## src/rtl/sample_iterator_if.sv

```systemverilog
// Bundles the sample iterator's bus signals: the triangle/bbox handshake from
// the bbox stage, the halt/MSAA controls, and the sample stream to the sample test.
interface sample_iterator_if #(
    parameter int SIGFIG = 24,
    parameter int VERTS  = 3,
    parameter int AXIS   = 3,
    parameter int COLORS = 3
);
    logic [VERTS-1:0][AXIS-1:0][SIGFIG-1:0] tri_R13S;
    logic [COLORS-1:0][SIGFIG-1:0]          color_R13U;
    logic [1:0][1:0][SIGFIG-1:0]            box_R13S;
    logic                                   validTri_R13H;
    logic [3:0]                             subSample_RnnnnU;
    logic                                   halt_RnnnnH;
    logic                                   stall_R13H;
    logic [VERTS-1:0][AXIS-1:0][SIGFIG-1:0] tri_R14S;
    logic [COLORS-1:0][SIGFIG-1:0]          color_R14U;
    logic [1:0][SIGFIG-1:0]                 sample_R14S;
    logic                                   validSamp_R14H;

    modport slave (
        input  tri_R13S, color_R13U, box_R13S, validTri_R13H, subSample_RnnnnU, halt_RnnnnH,
        output stall_R13H, tri_R14S, color_R14U, sample_R14S, validSamp_R14H
    );

    modport master (
        output tri_R13S, color_R13U, box_R13S, validTri_R13H, subSample_RnnnnU, halt_RnnnnH,
        input  stall_R13H, tri_R14S, color_R14U, sample_R14S, validSamp_R14H
    );
endinterface

```

## src/rtl/sample_iterator.sv

```systemverilog
// Walks one triangle's bounding box in raster order, emitting one sample
// location per cycle alongside the latched triangle and color.
module sample_iterator #(
    parameter int SIGFIG = 24,
    parameter int RADIX  = 10,
    parameter int VERTS  = 3,
    parameter int AXIS   = 3,
    parameter int COLORS = 3
) (
    input logic               clk,
    input logic               rst,
    sample_iterator_if.slave  bus
);
    typedef enum logic {WAIT, TEST} state_t;

    state_t                                 state_q, state_d;
    logic [VERTS-1:0][AXIS-1:0][SIGFIG-1:0] tri_q, tri_d;
    logic [COLORS-1:0][SIGFIG-1:0]          color_q, color_d;
    logic [1:0][SIGFIG-1:0]                 ll_q, ll_d;
    logic [1:0][SIGFIG-1:0]                 ur_q, ur_d;
    logic [SIGFIG-1:0]                      step_q, step_d;
    logic [1:0][SIGFIG-1:0]                 sample_q, sample_d;
    logic                                   valid_q, valid_d;

    logic [SIGFIG-1:0]   stepIn;
    logic signed [SIGFIG:0] nextX, nextY, urX, urY;
    logic                boxInverted;

    // One extra adder bit keeps x+step from wrapping past the signed range.
    assign nextX = $signed({sample_q[0][SIGFIG-1], sample_q[0]}) + $signed({1'b0, step_q});
    assign nextY = $signed({sample_q[1][SIGFIG-1], sample_q[1]}) + $signed({1'b0, step_q});
    assign urX   = $signed({ur_q[0][SIGFIG-1], ur_q[0]});
    assign urY   = $signed({ur_q[1][SIGFIG-1], ur_q[1]});

    assign boxInverted = ($signed(bus.box_R13S[1][0]) < $signed(bus.box_R13S[0][0])) ||
                         ($signed(bus.box_R13S[1][1]) < $signed(bus.box_R13S[0][1]));

    always_comb begin
        case (bus.subSample_RnnnnU)
            4'b0100: stepIn = SIGFIG'(1) << (RADIX - 1);
            4'b0010: stepIn = SIGFIG'(1) << (RADIX - 2);
            4'b0001: stepIn = SIGFIG'(1) << (RADIX - 3);
            default: stepIn = SIGFIG'(1) << RADIX;
        endcase
    end

    always_comb begin
        state_d  = state_q;
        tri_d    = tri_q;
        color_d  = color_q;
        ll_d     = ll_q;
        ur_d     = ur_q;
        step_d   = step_q;
        sample_d = sample_q;
        valid_d  = valid_q;

        if (!bus.halt_RnnnnH) begin
            case (state_q)
                WAIT: begin
                    valid_d = 1'b0;
                    // An inverted box has no samples, so it is consumed without leaving WAIT.
                    if (bus.validTri_R13H && !boxInverted) begin
                        tri_d    = bus.tri_R13S;
                        color_d  = bus.color_R13U;
                        ll_d     = bus.box_R13S[0];
                        ur_d     = bus.box_R13S[1];
                        step_d   = stepIn;
                        sample_d = bus.box_R13S[0];
                        valid_d  = 1'b1;
                        state_d  = TEST;
                    end
                end
                TEST: begin
                    if (nextX <= urX) begin
                        sample_d[0] = nextX[SIGFIG-1:0];
                    end else if (nextY <= urY) begin
                        sample_d[0] = ll_q[0];
                        sample_d[1] = nextY[SIGFIG-1:0];
                    end else begin
                        valid_d = 1'b0;
                        state_d = WAIT;
                    end
                end
                default: state_d = WAIT;
            endcase
        end
    end

    always_ff @(posedge clk) begin
        if (!rst) begin
            state_q  <= WAIT;
            tri_q    <= '0;
            color_q  <= '0;
            ll_q     <= '0;
            ur_q     <= '0;
            step_q   <= '0;
            sample_q <= '0;
            valid_q  <= 1'b0;
        end else begin
            state_q  <= state_d;
            tri_q    <= tri_d;
            color_q  <= color_d;
            ll_q     <= ll_d;
            ur_q     <= ur_d;
            step_q   <= step_d;
            sample_q <= sample_d;
            valid_q  <= valid_d;
        end
    end

    assign bus.stall_R13H     = (state_q == TEST);
    assign bus.tri_R14S       = tri_q;
    assign bus.color_R14U     = color_q;
    assign bus.sample_R14S    = sample_q;
    assign bus.validSamp_R14H = valid_q;
endmodule
```

## src/flat_wrapper.sv

```systemverilog
// flat-port wrapper written by rule: the top's interface ports become plain ports
module sample_iterator_flat 
#(
    parameter int SIGFIG = 24,
    parameter int RADIX  = 10,
    parameter int VERTS  = 3,
    parameter int AXIS   = 3,
    parameter int COLORS = 3
)
  (clk, rst, bus_tri_R13S, bus_color_R13U, bus_box_R13S, bus_validTri_R13H, bus_subSample_RnnnnU, bus_halt_RnnnnH, bus_stall_R13H, bus_tri_R14S, bus_color_R14U, bus_sample_R14S, bus_validSamp_R14H);
  sample_iterator_if #(.SIGFIG(SIGFIG), .VERTS(VERTS), .AXIS(AXIS), .COLORS(COLORS)) bus_i ();
  input logic clk;
  input logic rst;
  input wire logic [$bits(bus_i.tri_R13S)-1:0] bus_tri_R13S;
  input wire logic [$bits(bus_i.color_R13U)-1:0] bus_color_R13U;
  input wire logic [$bits(bus_i.box_R13S)-1:0] bus_box_R13S;
  input wire logic [$bits(bus_i.validTri_R13H)-1:0] bus_validTri_R13H;
  input wire logic [$bits(bus_i.subSample_RnnnnU)-1:0] bus_subSample_RnnnnU;
  input wire logic [$bits(bus_i.halt_RnnnnH)-1:0] bus_halt_RnnnnH;
  output wire logic [$bits(bus_i.stall_R13H)-1:0] bus_stall_R13H;
  output wire logic [$bits(bus_i.tri_R14S)-1:0] bus_tri_R14S;
  output wire logic [$bits(bus_i.color_R14U)-1:0] bus_color_R14U;
  output wire logic [$bits(bus_i.sample_R14S)-1:0] bus_sample_R14S;
  output wire logic [$bits(bus_i.validSamp_R14H)-1:0] bus_validSamp_R14H;
  assign bus_i.tri_R13S = bus_tri_R13S;
  assign bus_i.color_R13U = bus_color_R13U;
  assign bus_i.box_R13S = bus_box_R13S;
  assign bus_i.validTri_R13H = bus_validTri_R13H;
  assign bus_i.subSample_RnnnnU = bus_subSample_RnnnnU;
  assign bus_i.halt_RnnnnH = bus_halt_RnnnnH;
  assign bus_stall_R13H = bus_i.stall_R13H;
  assign bus_tri_R14S = bus_i.tri_R14S;
  assign bus_color_R14U = bus_i.color_R14U;
  assign bus_sample_R14S = bus_i.sample_R14S;
  assign bus_validSamp_R14H = bus_i.validSamp_R14H;
  sample_iterator #(.SIGFIG(SIGFIG), .RADIX(RADIX), .VERTS(VERTS), .AXIS(AXIS), .COLORS(COLORS)) u_core (.clk(clk), .rst(rst), .bus(bus_i));
endmodule
```

## config.mk

```make
export PLATFORM = asap7
export DESIGN_NAME = sample_iterator_flat
export DESIGN_NICKNAME = d
export VERILOG_FILES = /design/src/rtl/sample_iterator_if.sv /design/src/rtl/sample_iterator.sv /design/src/flat_wrapper.sv
export SDC_FILE = /design/constraint.sdc
export NUM_CORES = 1
export LEC_CHECK = 0
export BUFFER_PORTS_ARGS = -buffer_cell BUFx2_ASAP7_75t_R
export CORE_ASPECT_RATIO = 0.9
export CORE_UTILIZATION = 35
export CORNER = BC
export DETAILED_ROUTE_END_ITERATION = 10
export HOLD_SLACK_MARGIN = 3.0
export PLACE_DENSITY_LB_ADDON = 0.12
export RECOVER_POWER = 25
export SLEW_MARGIN = 40
export SYNTH_ARGS = -nofsm -noshare
export SYNTH_HDL_FRONTEND = slang
export SYNTH_SLANG_ARGS = --single-unit
```

## constraint.sdc

```tcl
# times in ps, capacitances in fF
create_clock -name clk -period 660 [get_ports clk]
set_clock_uncertainty 15 [all_clocks]
set_input_delay 99 -clock clk [delete_from_list [all_inputs] [get_ports clk]]
set_output_delay 99 -clock clk [all_outputs]
set_load 0.5 [all_outputs]
```

# == After elaboration in Yosys (flattened, before gate mapping) ==
# Index checks and enable logic that the tools add are counted.
# totals
ff_bits,434
input_bits,392
out_inout_bits,338
word_cells,56
# op_classes
add_sub_neg,2
magnitude_cmp,4
eq_ne,8
mux,13
bitwise_logic,2
n_reduce_logical,7
# op_table
cell,n
2-to-1 mux 48 bit,2
one-hot mux 48 bit (2 select lines),1
adder 24 x 25 -> 25 bit,2
less-or-equal comparator 25 x 24 -> 1 bit,2
< comparator 24 bit,2
2-to-1 mux 24 bit,2
one-hot mux 11 bit (3 select lines),1
AND reduction 3 bit,3
"!= test 2 bit, second input constant",3
2-to-1 mux 1 bit,5
"== test 4 x 1 -> 1 bit, second input constant",1
"== test 4 x 2 -> 1 bit, second input constant",1
"== test 4 x 3 -> 1 bit, second input constant",1
one-hot mux 1 bit (2 select lines),2
AND reduction 4 bit,1
"!= test 3 bit, second input constant",1
"!= test 2 x 1 -> 1 bit, second input constant",1
NOT 1 bit,2
logical AND 1 bit,1
logical NOT 1 bit,1
logical OR 1 bit,1

# == Logic depth before layout (Yosys ltp) ==
# Gate-level depths: netlist of the first run.
# depth
ltp_word,6
ltp_mapped,19
ltp_nobuf,16

# == Worst setup path before layout of the first run ==
# No wires, ideal clock.
# synth_path
path_type,flip-flop to flip-flop
startpoint,reg u_core.step_q[8]
endpoint,reg u_core.sample_q (netlist bit u_core.bus.sample_R14S[10])
setup_time_ps,15.1
arrival_time_ps,427.8
required_time_ps,629.9
setup_slack_ps,202.1
stages_incl_launch_ff,18
path_buffers,2
synth_period_minus_slack_ps,457.9
cell_sequence,DFFHQNx1 INVx1 FAx1 INVx1 FAx1 XNOR2x2 XNOR2x2 XOR2x2 OR5x1 OR5x1 AND3x1 AO21x1 OA33x2 OA211x2 BUFx6f NOR2x2 BUFx6f AO31x2
# synth_via
elab_chain_cells,4
elab_cells_between_ends,8
cone_classes,2 x add/sub; 2 x order compare; 1 x eq/ne; 2 x mux; 1 x reduce/logical
# synth_rtl
item,line,source
"start, declared",sample_iterator.sv:21,"logic [SIGFIG-1:0] step_q, step_d;"
"start signal, assigned",sample_iterator.sv:105,step_q <= step_d;
"adder 24 x 25 -> 25 bit, on equally long branches","sample_iterator.sv:31, sample_iterator.sv:30",
"less-or-equal comparator 25 x 24 -> 1 bit, on equally long branches","sample_iterator.sv:76, sample_iterator.sv:74",
!= test 3 bit (no source line) or 2-to-1 mux 24 bit (tied branches),-,
AND reduction 3 bit (no source line) or one-hot mux 48 bit (2 select lines) (tied branches),-,
"end signal, assigned",sample_iterator.sv:106,sample_q <= sample_d;
"end, declared",sample_iterator.sv:22,"logic [1:0][SIGFIG-1:0] sample_q, sample_d;"
# Several ways; a longest one is shown, not always the timed one.
# A chain may end at the register's enable or synchronous reset.

# == Final worst setup path of the first run ==
# layout_path
startpoint,reg u_core.step_q[7]
endpoint,reg u_core.sample_q (netlist bit u_core.bus.sample_R14S[17])
# Same word-level chain as after synthesis.

==> impl_results.md, run 1 <==
- Outcome: complete, no violations
- Final net count: 3427
- Ant diodes: 0
- Largest net degree at the start of global routing: around 140
- Slowest-stage cell, CP: DFFHQNx1
- Asr flop ratio synth: 0
- Finished Cell Area: around 370 sq um
- Worst-case reg-to-reg path depth: 14
- Final period utilization: 0.789
- Worst R2R Setup Slack: roughly 140 ps
- Hold_buf cts: 0
- Core Area: 865 sq um
- CTS resizes: 0
- WP data arrival: 569 ps
- Post-synthesis register bit count: 414
- Worst Setup End Kind: register
- Core Util, Final: 0.425
- Vias in the first global route: 22200
- WL per Instance: between 2 and 3 um
- M3 wire len: 3.93 mm
- Skew-Pair Late Insertion Delay: 77 ps
- Hold Violations, Final: 0
- Dominant synthesized flop cell: DFFHQNx1
- Fin crit period: 521 ps
- Post-synthesis instance area: 305 sq um
- Seq. cell area: 121 sq um
- CTS Root Cell: BUFx8
- Worst min path class: in -> reg
- Initial core utilization: 0.353
- Worst Min Path Start: bus_box_R13S[64]
- Startpoint Class: register
- MaxCap Viol Count: 0
- CTS Buffer Depth: 3
- Crit path kind: reg -> reg
- GRT Util Overall: 0.111
- WP data required: 708 ps
- Main area contributors after synthesis: DFFHQNx1 40%, OA211x2 16%, OR2x2 9.1%
- M2 wire length: 3.71 mm
- CTS tree: built
- DIE AREA: ~990 sq um
- Iter 0 DRT Violations: ~680
- Worst-Margin Slew: 209 ps
- Leakage power: 261 nW
- Max-slew violations: 0
- DR WL M4: around 1.2 mm
- Yosys top cell by area: DFFHQNx1
- Multi-input gate area: 152 sq um
- Num CTS Buffers: 24
- Hold Crit Depth: 2
- Synth top area share: 0.395
- Post-synthesis cell count: about 2400
- Die Y: 30.0 um
- Net Switching: 0.902 mW
- Hold EP: u_core.urX[16]$_SDFFE_PN0P_
- RSZ-0062 raised after global routing: no
- Drt pass-1 iters: 4
- Grt ovf: 0
- R2r startpoint: u_core.step_q[7]$_SDFFE_PN0P_
- Area Overhead vs Synth: 20.5%
- Sequential share of power: 0.383
- Most common cell on crit path: OR5x1
- Vias/cell: 7.55
- Dpl cell area: 355 sq um
- Dpl hpwl: 7.43 mm
- CTS clk-pin slew, worst paths: about 17 ps
- Max Used Layer: M7
- Rows: 103
- Ratio of cells with drive above 1 in the final layout: 0.575
- Sw frac: 0.311
- Via count: 25000
- Seq/Total Area, Yosys: 0.395
- Antenna Nets Post-Route: 0
- Synthesis Warnings: 1
- Wirelength, routed: 9.77 mm
- CP max stage delay: roughly 57 ps
- Buffers on Ports: 729
- Combinational power share: 0.337
- Width of the die: 33.1 um
- Number of fill cells: between 4000 and 5000
- DRC errors left: 0
- FMAX: ~1900 MHz
- RR Endpoint: u_core.bus.sample_R14S[17]$_SDFFE_PN0P_
- Worst IR Drop VDD: between 4 and 5 mV
- Post-route setup TNS: 0 ps
- Num Clock Sinks: 414
- Number of I/O pins: 730
- Post-Syn Nets: 2822
- Slew HR: 0.347
- Synth Area per Inst: 0.126 sq um
- Pwr Density: 7900 nW/um^2
- Crit path cell chain: NOR2x1 -> FAx1 -> OAI22x1 -> OA21x2 -> AND5x1 -> OR5x1 -> OR5x1 -> OR5x1 -> AND3x1 -> AO21x1 -> OA33x2 -> OA211x2 -> NOR2x2 -> AO31x2
- Post-CTS Setup Inserts: 0
- P_int: 2.00 mW
- Clock Power Share: 0.280
- Max H-tree Level: 1
- Setup violators final: 0
- Global-route wire length before repair: 13.8 mm
- Post-synth cell types: 43
- Final Wtd Congestion: about 0.6
- Peak fanout along the critical path: 19
cell families after synthesis:
group,Yosys count,synth area share
DFF,414,0.395
adders and majority gates,22,0.0102
and+or+nand+nor,616,0.182
AOI/OAI and AO/OA,703,0.274
xor gates and xnor gates,60,0.0315
buffers and inverters,612,0.106
layer usage:
layer  track usage  up-vias
M1               -     9390
M2           0.248    13200
M3           0.193     1766
M4          0.0581      551
M5          0.0537       14
M6               0        2
M7               0        -
worst max-delay path by stage:
stage	start	to	depth (start not counted)
final	u_core.step_q[7]$_SDFFE_PN0P_	u_core.bus.sample_R14S[17]$_SDFFE_PN0P_	14
after CTS	u_core.step_q[7]$_SDFFE_PN0P_	u_core.bus.sample_R14S[3]$_SDFFE_PN0P_	14
after floorplan	u_core.step_q[8]$_SDFFE_PN0P_	u_core.bus.sample_R14S[10]$_SDFFE_PN0P_	17
after detailed placement	bus_box_R13S[39]	u_core.urX[22]$_SDFFE_PN0P_	14
after global placement	bus_box_R13S[39]	u_core.ll_q[19]$_SDFFE_PN0P_	14
after global routing	u_core.step_q[7]$_SDFFE_PN0P_	u_core.bus.sample_R14S[15]$_SDFFE_PN0P_	14
layout by cell type (no fill, tap or decap), types with 26 or more instances in the layout:
| master | count |
|---|---|
| OR3x1 | 29 |
| OA21x2 | 44 |
| BUFx16f | 27 |
| AO21x1 | 91 |
| OR2x2 | 318 |
| BUFx2 | 730 |
| DFFHQNx1 | 414 |
| NOR2x1 | 26 |
| NAND2x1 | 97 |
| XNOR2x2 | 42 |
| OA211x2 | 425 |
| AND2x2 | 52 |
| AND3x1 | 28 |
| INVx1 | 439 |
flip-flops by register name (all words and copies together) (netlist names):
signal                     count
u_core.bus.color_R14U         72
u_core.bus.sample_R14S        48
u_core.bus.stall_R13H          1
u_core.bus.tri_R14S          216
u_core.bus.validSamp_R14H      1
u_core.ll_q                   24
u_core.step_q                  4
u_core.urX                    24
u_core.urY                    24
cell usage after synthesis (12+ instances only):
cell / count
AO21x1: 91
AND4x1: 13
AOI21x1: 16
DFFHQNx1: 414
OAI22x1: 12
BUFx2: 160
NOR2x1: 26
OR2x2: 318
XOR2x2: 18
OAI21x1: 22
OR4x1: 24
XNOR2x2: 42
OA21x2: 44
AND3x1: 28
MAJx2: 19
OR3x1: 29
NAND2x1: 97
OA211x2: 425
OR5x1: 14
AND2x2: 52
AO22x1: 17
INVx1: 440
layout make-up:
class                      count  area share
clock buffer                  39      0.0282
inverter                     440      0.0524
sequential                   414       0.328
tap                          258      0.0205
clock inverter                 5     0.00202
multi-input combinational   1401       0.413
timing repair buffer         751       0.155
stage by stage:
stage	hold slack, ps	cells	power [mW]	worst slack, ps
after floorplan	31.1	2427	1.91	202
after global placement	33.0	3257	2.12	142
after detailed placement	33.8	3259	2.12	138
after CTS	14.9	3303	2.91	146
after global routing	20.8	3308	2.98	127
final	27.0	3308	2.90	139
power by group through the flow:
stage	logic [mW]	clock network (mW)	registers (mW)
after global placement	0.969	0	1.15
after global routing	1.02	0.845	1.12
after detailed placement	0.975	0	1.15
after floorplan	0.786	0	1.13
after CTS	0.979	0.822	1.11
final	0.979	0.812	1.11
worst max-delay path, delay by kind of cell (launching register included):
family | cells | cell delay [ps]
flip-flops | 1 | 57
adder cells (fa/ha/maj) | 1 | 38
AND/OR/NAND/NOR | 7 | 205
AO/OA/AOI/OAI | 6 | 183
(Power assumes the default switching activity.)
==> run 2: changes to the inputs <==
==> constraint.sdc (replaced) <==
# times in ps, capacitances in fF
create_clock -name clk -period 525 [get_ports clk]
set_clock_uncertainty 15 [all_clocks]
set_input_delay 78.75 -clock clk [delete_from_list [all_inputs] [get_ports clk]]
set_output_delay 78.75 -clock clk [all_outputs]
set_load 0.5 [all_outputs]
==> run 2 against run 1 <==
Largest power group unchanged. Critical path type unchanged. Core utilization increased by 0.27 points. Power increased by 25%. Critical path depth increased by 1. Non-clock buffer count increased by 47. Global-route usage increased by 0.15 points. Register-to-register slack got worse by 120 ps. Sequential power increased by 26%. Via count increased by 1.6%. Largest cell class unchanged. First-iteration DRC count decreased by 13%. Fmax increased by 2.6%. Final area increased by 0.64%.
==> impl_results.md, run 2 (synthesis gave the netlist of run 1 again) <==
- Final Worst Setup Slack: 17.5 ps (was 139 ps)
- WP data required: 570 ps (was 708 ps)
- Startpoint Class: register (unchanged)
- Post-route setup TNS: 0 ps (unchanged)
- Outcome: complete, no violations (unchanged)
- Num CTS Buffers: 24 (unchanged)
- CTS tree: built (unchanged)
- Sequential share of power: 0.383 (about the same)
- Sw frac: 0.316 (was 0.311)
- Worst Setup End Kind: register (unchanged)
- RSZ-0062 raised after global routing: no (unchanged)
- CTS clk-pin slew, worst paths: 15 ps (was 17 ps)
- Die Y: 30.0 um (unchanged)
- Via count: 25400 (was 25000)
- Worst IR Drop VDD: 3.92 mV (was 4.14 mV)
- Net Switching: 1.15 mW (was 0.902 mW)
- Buffers on Ports: 729 (unchanged)
- Placement Setup Slack: 16.7 ps (was 138 ps)
- GRT Util Overall: 0.113 (was 0.111)
- Largest net degree at the start of global routing: 125 (was 139)
- Ratio of cells with drive above 1 in the final layout: 0.582 (was 0.575)
- Setup violators final: 0 (unchanged)
- DIE AREA: 994 sq um (unchanged)
- Clock Power Share: 0.269 (was 0.280)
- Pwr Density: 9830 nW/um^2 (was 7900 nW/um^2)
- Leakage power: 262 nW (was 261 nW)
- Final Wtd Congestion: 0.597 (was 0.599)
- CTS Root Cell: BUFx8 (unchanged)
- Area Overhead vs Synth: 21.3% (was 20.5%)
- CP max stage delay: 51 ps (was 57 ps)
- Hold Violations, Final: 0 (unchanged)
- Fin Hold WS: 11.7 ps (was 27.0 ps)
- Rows: 103 (unchanged)
- Drt pass-1 iters: 4 (unchanged)
- Ant diodes: 0 (unchanged)
- Max-slew violations: 0 (unchanged)
- MaxCap Viol Count: 0 (unchanged)
- Width of the die: 33.1 um (unchanged)
- Final period utilization: 0.967 (was 0.789)
- Worst-Margin Slew: 152 ps (was 209 ps)
- WL per Instance: 2.93 um (was 2.95 um)
- Max FFs per register: 216 (unchanged)
- P_int: 2.49 mW (was 2.00 mW)
- Slew HR: 0.526 (was 0.347)
- WP data arrival: 553 ps (was 569 ps)
- Global-route wire length before repair: 14.1 mm (was 13.8 mm)
- Fin crit period: 508 ps (was 521 ps)
- Inst Count DP: 3278 (was 3259)
- Vias/cell: 7.56 (was 7.55)
- Final net count: 3474 (was 3427)
- Num Clock Sinks: 414 (unchanged)
- Commonest non-fill, non-tap cell in the layout: BUFx2 (unchanged)
- CTS resizes: 0 (unchanged)
- Wirelength, routed: 9.84 mm (was 9.77 mm)
- Crit path kind: reg -> reg (unchanged)
- Number of fill cells: 4448 (was 4468)
- Crit path cell chain: NOR2x1 -> FAx1 -> INVx1 -> FAx1 -> XNOR2x2 -> XNOR2x2 -> XOR2x2 -> OR5x1 -> OR5x1 -> AND3x1 -> AO21x1 -> OA33x2 -> OA211x2 -> NOR2x2 -> AO31x2 (was NOR2x1 -> FAx1 -> OAI22x1 -> OA21x2 -> AND5x1 -> OR5x1 -> OR5x1 -> OR5x1 -> AND3x1 -> AO21x1 -> OA33x2 -> OA211x2 -> NOR2x2 -> AO31x2)
- FMAX: 1970 MHz (was 1920 MHz)
- Slowest-stage cell, CP: OA211x2 (was DFFHQNx1)
- Vias in the first global route: 22900 (was 22200)
- Most frequent cells in the layout: 763 x BUFx2, 439 x INVx1, 425 x OA211x2 (was 730 x BUFx2, 439 x INVx1, 425 x OA211x2)
- Iter 0 DRT Violations: 588 (was 676)
- Combinational power share: 0.347 (was 0.337)
- Worst min path class: in -> reg (unchanged)
- Initial core utilization: 0.353 (unchanged)
- Core Area: 865 sq um (unchanged)
- Grt ovf: 0 (unchanged)
- Fin cells: 3355 (was 3308)
- Dpl hpwl: 7.51 mm (was 7.43 mm)
- Skew-Pair Late Insertion Delay: 78 ps (was 77 ps)
- Number of I/O pins: 730 (unchanged)
- Max H-tree Level: 1 (unchanged)
- DRC errors left: 0 (unchanged)
- Antenna Nets Post-Route: 0 (unchanged)
- Peak fanout along the critical path: 19 (unchanged)
- CTS Buffer Depth: 3 (unchanged)
-- run 2: final cells by class --
| type | count | area [sq um] | area share |
|---|---|---|---|
| clock buffer | 37 | 9.64 | 0.0260 |
| sequential | 414 | 121 | 0.326 |
| clock inverter | 7 | 0.904 | 0.00244 |
| timing repair buffer | 798 | 60.1 | 0.162 |
| inverter | 440 | 19.3 | 0.0521 |
| multi-input combinational | 1401 | 152 | 0.411 |
| tap | 258 | 7.52 | 0.0203 |
-- run 2: worst paths after layout --
path                                                         startpoint                                       to  slack (ps)  cells past startpoint
worst min-delay path                                   bus_box_R13S[75]               u_core.urY[3]$_SDFFE_PN0P_          12                      2
worst max register to register  u_core.bus.sample_R14S[31]$_SDFFE_PN0P_  u_core.bus.sample_R14S[21]$_SDFFE_PN0P_          17                     15
worst min register to register             u_core.ll_q[23]$_SDFFE_PN0P_  u_core.bus.sample_R14S[23]$_SDFFE_PN0P_          32                      2
worst max-delay path            u_core.bus.sample_R14S[31]$_SDFFE_PN0P_  u_core.bus.sample_R14S[21]$_SDFFE_PN0P_          17                     15
-- run 2: through the flow --
stage / power [mW] / instance area (sq um) / util
floorplan: 2.40 / 305 / -
global placement: 2.69 / 357 / 0.413
detailed placement: 2.69 / 357 / 0.413
CTS: 3.66 / 370 / 0.428
global route: 3.74 / 370 / 0.428
finish: 3.64 / 370 / 0.428
-- run 2: layer usage --
layer	vias to the layer above	share of wire	track usage	wire length, um
M1	9484	-	-	-
M2	13500	0.38	0.250	3730
M3	1800	0.40	0.196	3940
M4	556	0.13	0.0593	1240
M5	8	0.093	0.0561	916
M6	0	0.00020	0	2
M7	-	0	0	0
-- run 2: worst max-delay path: cells and delay by family, from the launching register on --
kind | cells | cell delay [ps]
adders and majority gates | 2 | 59
buffers and inverters | 1 | 17
DFF | 1 | 47
and+or+nand+nor | 5 | 151
AOI/OAI and AO/OA | 4 | 123
xor gates and xnor gates | 3 | 76
-- run 2: timing repair --
item | CTS | global route
setup buffers | 0 | 0
hold buffers | 32 | 0
hold endpoints to repair | 33 | 0
setup endpoints to repair | 0 | 0
-- run 2: power by group through the flow --
| stage | Combinational, mW | Clock, mW | Sequential (mW) |
|---|---|---|---|
| final | 1.26 | 0.980 | 1.40 |
| after global routing | 1.31 | 1.03 | 1.40 |
| after CTS | 1.27 | 0.994 | 1.40 |
| after detailed placement | 1.25 | 0 | 1.44 |
| after global placement | 1.25 | 0 | 1.44 |
| after floorplan | 0.989 | 0 | 1.42 |
==> run 3: changes to the inputs <==
==> constraint.sdc (replaced) <==
# times in ps, capacitances in fF
create_clock -name clk -period 620 [get_ports clk]
set_clock_uncertainty 15 [all_clocks]
set_input_delay 93 -clock clk [delete_from_list [all_inputs] [get_ports clk]]
set_output_delay 93 -clock clk [all_outputs]
set_load 0.5 [all_outputs]
==> run 3 against run 2 <==
Global-route usage grew 0.067 points. Count of clock-buffer cells in the layout grew 1. Final area shrank 1.1%. Largest power group unchanged. Largest cell class unchanged.
==> impl_results.md, run 3 (synthesis gave the netlist of run 1 again) <==
- Number of fill cells: 4474 (was 4448)
- Final period utilization: 0.859 (was 0.967)
- CTS resizes: 0 (unchanged)
- Startpoint Class: register (unchanged)
- Ant diodes: 0 (unchanged)
- Antenna Nets Post-Route: 0 (unchanged)
- Worst Min Path Start: bus_box_R13S[4] (was bus_box_R13S[75])
- Hold Violations, Final: 0 (unchanged)
- CTS Buffer Depth: 3 (unchanged)
- Global-route wire length before repair: 14.1 mm (about the same)
- Final net count: 3430 (was 3474)
- WL per Instance: 3.01 um (was 2.93 um)
- FMAX: 1880 MHz (was 1970 MHz)
- Pwr Density: 8370 nW/um^2 (was 9830 nW/um^2)
- GR Util M2: 0.251 (was 0.250)
- Die Y: 30.0 um (unchanged)
- Post-CTS Setup Inserts: 0 (unchanged)
- MaxCap Viol Count: 0 (unchanged)
- RR Endpoint: u_core.bus.sample_R14S[2]$_SDFFE_PN0P_ (was u_core.bus.sample_R14S[21]$_SDFFE_PN0P_)
- Outcome: complete, no violations (unchanged)
- RSZ-0062 raised after global routing: no (unchanged)
- Area Overhead vs Synth: 20.0% (was 21.3%)
- Fin Hold WS: 21.6 ps (was 11.7 ps)
- Final Wtd Congestion: 0.594 (was 0.597)
- Busiest grt layer: M2 (unchanged)
- WP data required: 665 ps (was 570 ps)
- Vias in the first global route: 22400 (was 22900)
- Max-slew violations: 0 (unchanged)
- Setup violators final: 0 (unchanged)
- Worst R2R Setup Slack: 88 ps (was 17 ps)
- Commonest non-fill, non-tap cell in the layout: BUFx2 (unchanged)
- Dpl hpwl: 7.55 mm (was 7.51 mm)
- Number of I/O pins: 730 (unchanged)
- Skew-Pair Late Insertion Delay: 77 ps (was 78 ps)
- Seq. cell area: 121 sq um (unchanged)
- Core Area: 865 sq um (unchanged)
- Largest net degree at the start of global routing: 158 (was 125)
- Worst IR Drop VDD: 3.48 mV (was 3.92 mV)
- CTS Root Cell: BUFx8 (unchanged)
- Drt pass-1 iters: 4 (unchanged)
- Iter 0 DRT Violations: 517 (was 588)
- Vias/cell: 7.58 (was 7.56)
- Slew HR: 0.154 (was 0.526)
- Width of the die: 33.1 um (unchanged)
- R2r startpoint: u_core.step_q[7]$_SDFFE_PN0P_ (was u_core.bus.sample_R14S[31]$_SDFFE_PN0P_)
- Max FFs per register: 216 (unchanged)
- WP data arrival: 577 ps (was 553 ps)
- DRC errors left: 0 (unchanged)
- Worst-Margin Slew: 271 ps (was 152 ps)
- Worst setup path startpoint: u_core.step_q[7]$_SDFFE_PN0P_ (was u_core.bus.sample_R14S[31]$_SDFFE_PN0P_)
- DIE AREA: 994 sq um (unchanged)
- Grt M3 use: 0.197 (was 0.196)
- Max H-tree Level: 1 (unchanged)
- Ratio of cells with drive above 1 in the final layout: 0.575 (was 0.582)
- Hold EP: u_core.ll_q[4]$_SDFFE_PN0P_ (was u_core.urY[3]$_SDFFE_PN0P_)
- Wirelength, routed: 9.95 mm (was 9.84 mm)
- Hold Crit Depth: 2 (unchanged)
- Post-route setup TNS: 0 ps (unchanged)
- CTS clk-pin slew, worst paths: 17 ps (was 15 ps)
- Core Util, Final: 0.423 (was 0.428)
- Via count: 25100 (was 25400)
- Buffers on Ports: 729 (unchanged)
- Leakage power: 258 nW (was 262 nW)
- Multi-input gate area: 152 sq um (unchanged)
- M4 Usage GRT: 0.0611 (was 0.0593)
- GRT Util Overall: 0.113 (about the same)
- Most frequent cells in the layout: 732 x BUFx2, 439 x INVx1, 425 x OA211x2 (was 763 x BUFx2, 439 x INVx1, 425 x OA211x2)
- Num CTS Buffers: 24 (unchanged)
- Rows: 103 (unchanged)
- Grt ovf: 0 (unchanged)
- Crit path kind: reg -> reg (unchanged)
- CTS tree: built (unchanged)
- Initial core utilization: 0.353 (unchanged)
- Peak fanout along the critical path: 20 (was 19)
- Num Clock Sinks: 414 (unchanged)
- Fin crit period: 532 ps (was 508 ps)
- Worst Setup End Kind: register (unchanged)
- Worst min path class: in -> reg (unchanged)
- Worst-case reg-to-reg path depth: 14 (was 15)
- Hold_buf cts: 0 (was 32)
run 3: cell types whose count changed in the layout (fill, tap and decap cells not counted), sizes merged:
cell and change:
BUF -43, CKINVDC -1, INV -3
run 3: where the power goes:
part	leakage (nW)	switching, mW	internal, mW
Sequential	68.1	0.0632	1.12
Clock	10.0	0.375	0.453
Combinational	180	0.519	0.530
run 3: layout make-up:
type / count / area share
well taps: 258 / 0.0205
clock buffers: 38 / 0.0272
repair buffers: 754 / 0.154
clock inverters: 3 / 0.000796
multi-input cells: 1401 / 0.415
flip-flops and latches: 414 / 0.330
inverters: 440 / 0.0526
run 3: how the worst max path moves through the flow:
stage                                                    endpoint  slack [ps]
after global placement    u_core.bus.sample_R14S[40]$_SDFFE_PN0P_          93
after global routing       u_core.bus.sample_R14S[2]$_SDFFE_PN0P_          67
after floorplan           u_core.bus.sample_R14S[10]$_SDFFE_PN0P_         162
after detailed placement  u_core.bus.sample_R14S[39]$_SDFFE_PN0P_          88
final                      u_core.bus.sample_R14S[2]$_SDFFE_PN0P_          88
after CTS                  u_core.bus.sample_R14S[2]$_SDFFE_PN0P_          88
run 3: metal layers:
| metal | vias up | wire, um |
|---|---|---|
| M7 | - | 0 |
| M6 | 0 | 5 |
| M5 | 6 | 896 |
| M4 | 540 | 1290 |
| M3 | 1764 | 4030 |
| M2 | 13400 | 3720 |
| M1 | 9393 | - |
run 3: worst max-delay path: stages, from the launching register on:
cell and delay [ps]:
DFFHQNx1 56, NOR2x1 17, FAx1 38, OAI22x1 19
OA21x2 39, NAND2x1 26, AOI221x1 20, OR5x1 44
AOI211x1 15, AO211x2 21, AO32x1 21, OA33x2 24
NOR2x1 39, NAND2x1 79, OA211x2 37
run 3: metrics by stage:
stage                     instance area, sq um  instances  total power, mW  setup slack, ps
after floorplan                            305       2427             2.04              162
after global placement                     355       3265             2.26             93.4
after detailed placement                   355       3265             2.26             87.8
after CTS                                  366       3306             3.07             88.1
after global routing                       366       3308             3.15             67.3
final                                      366       3308             3.06             87.5
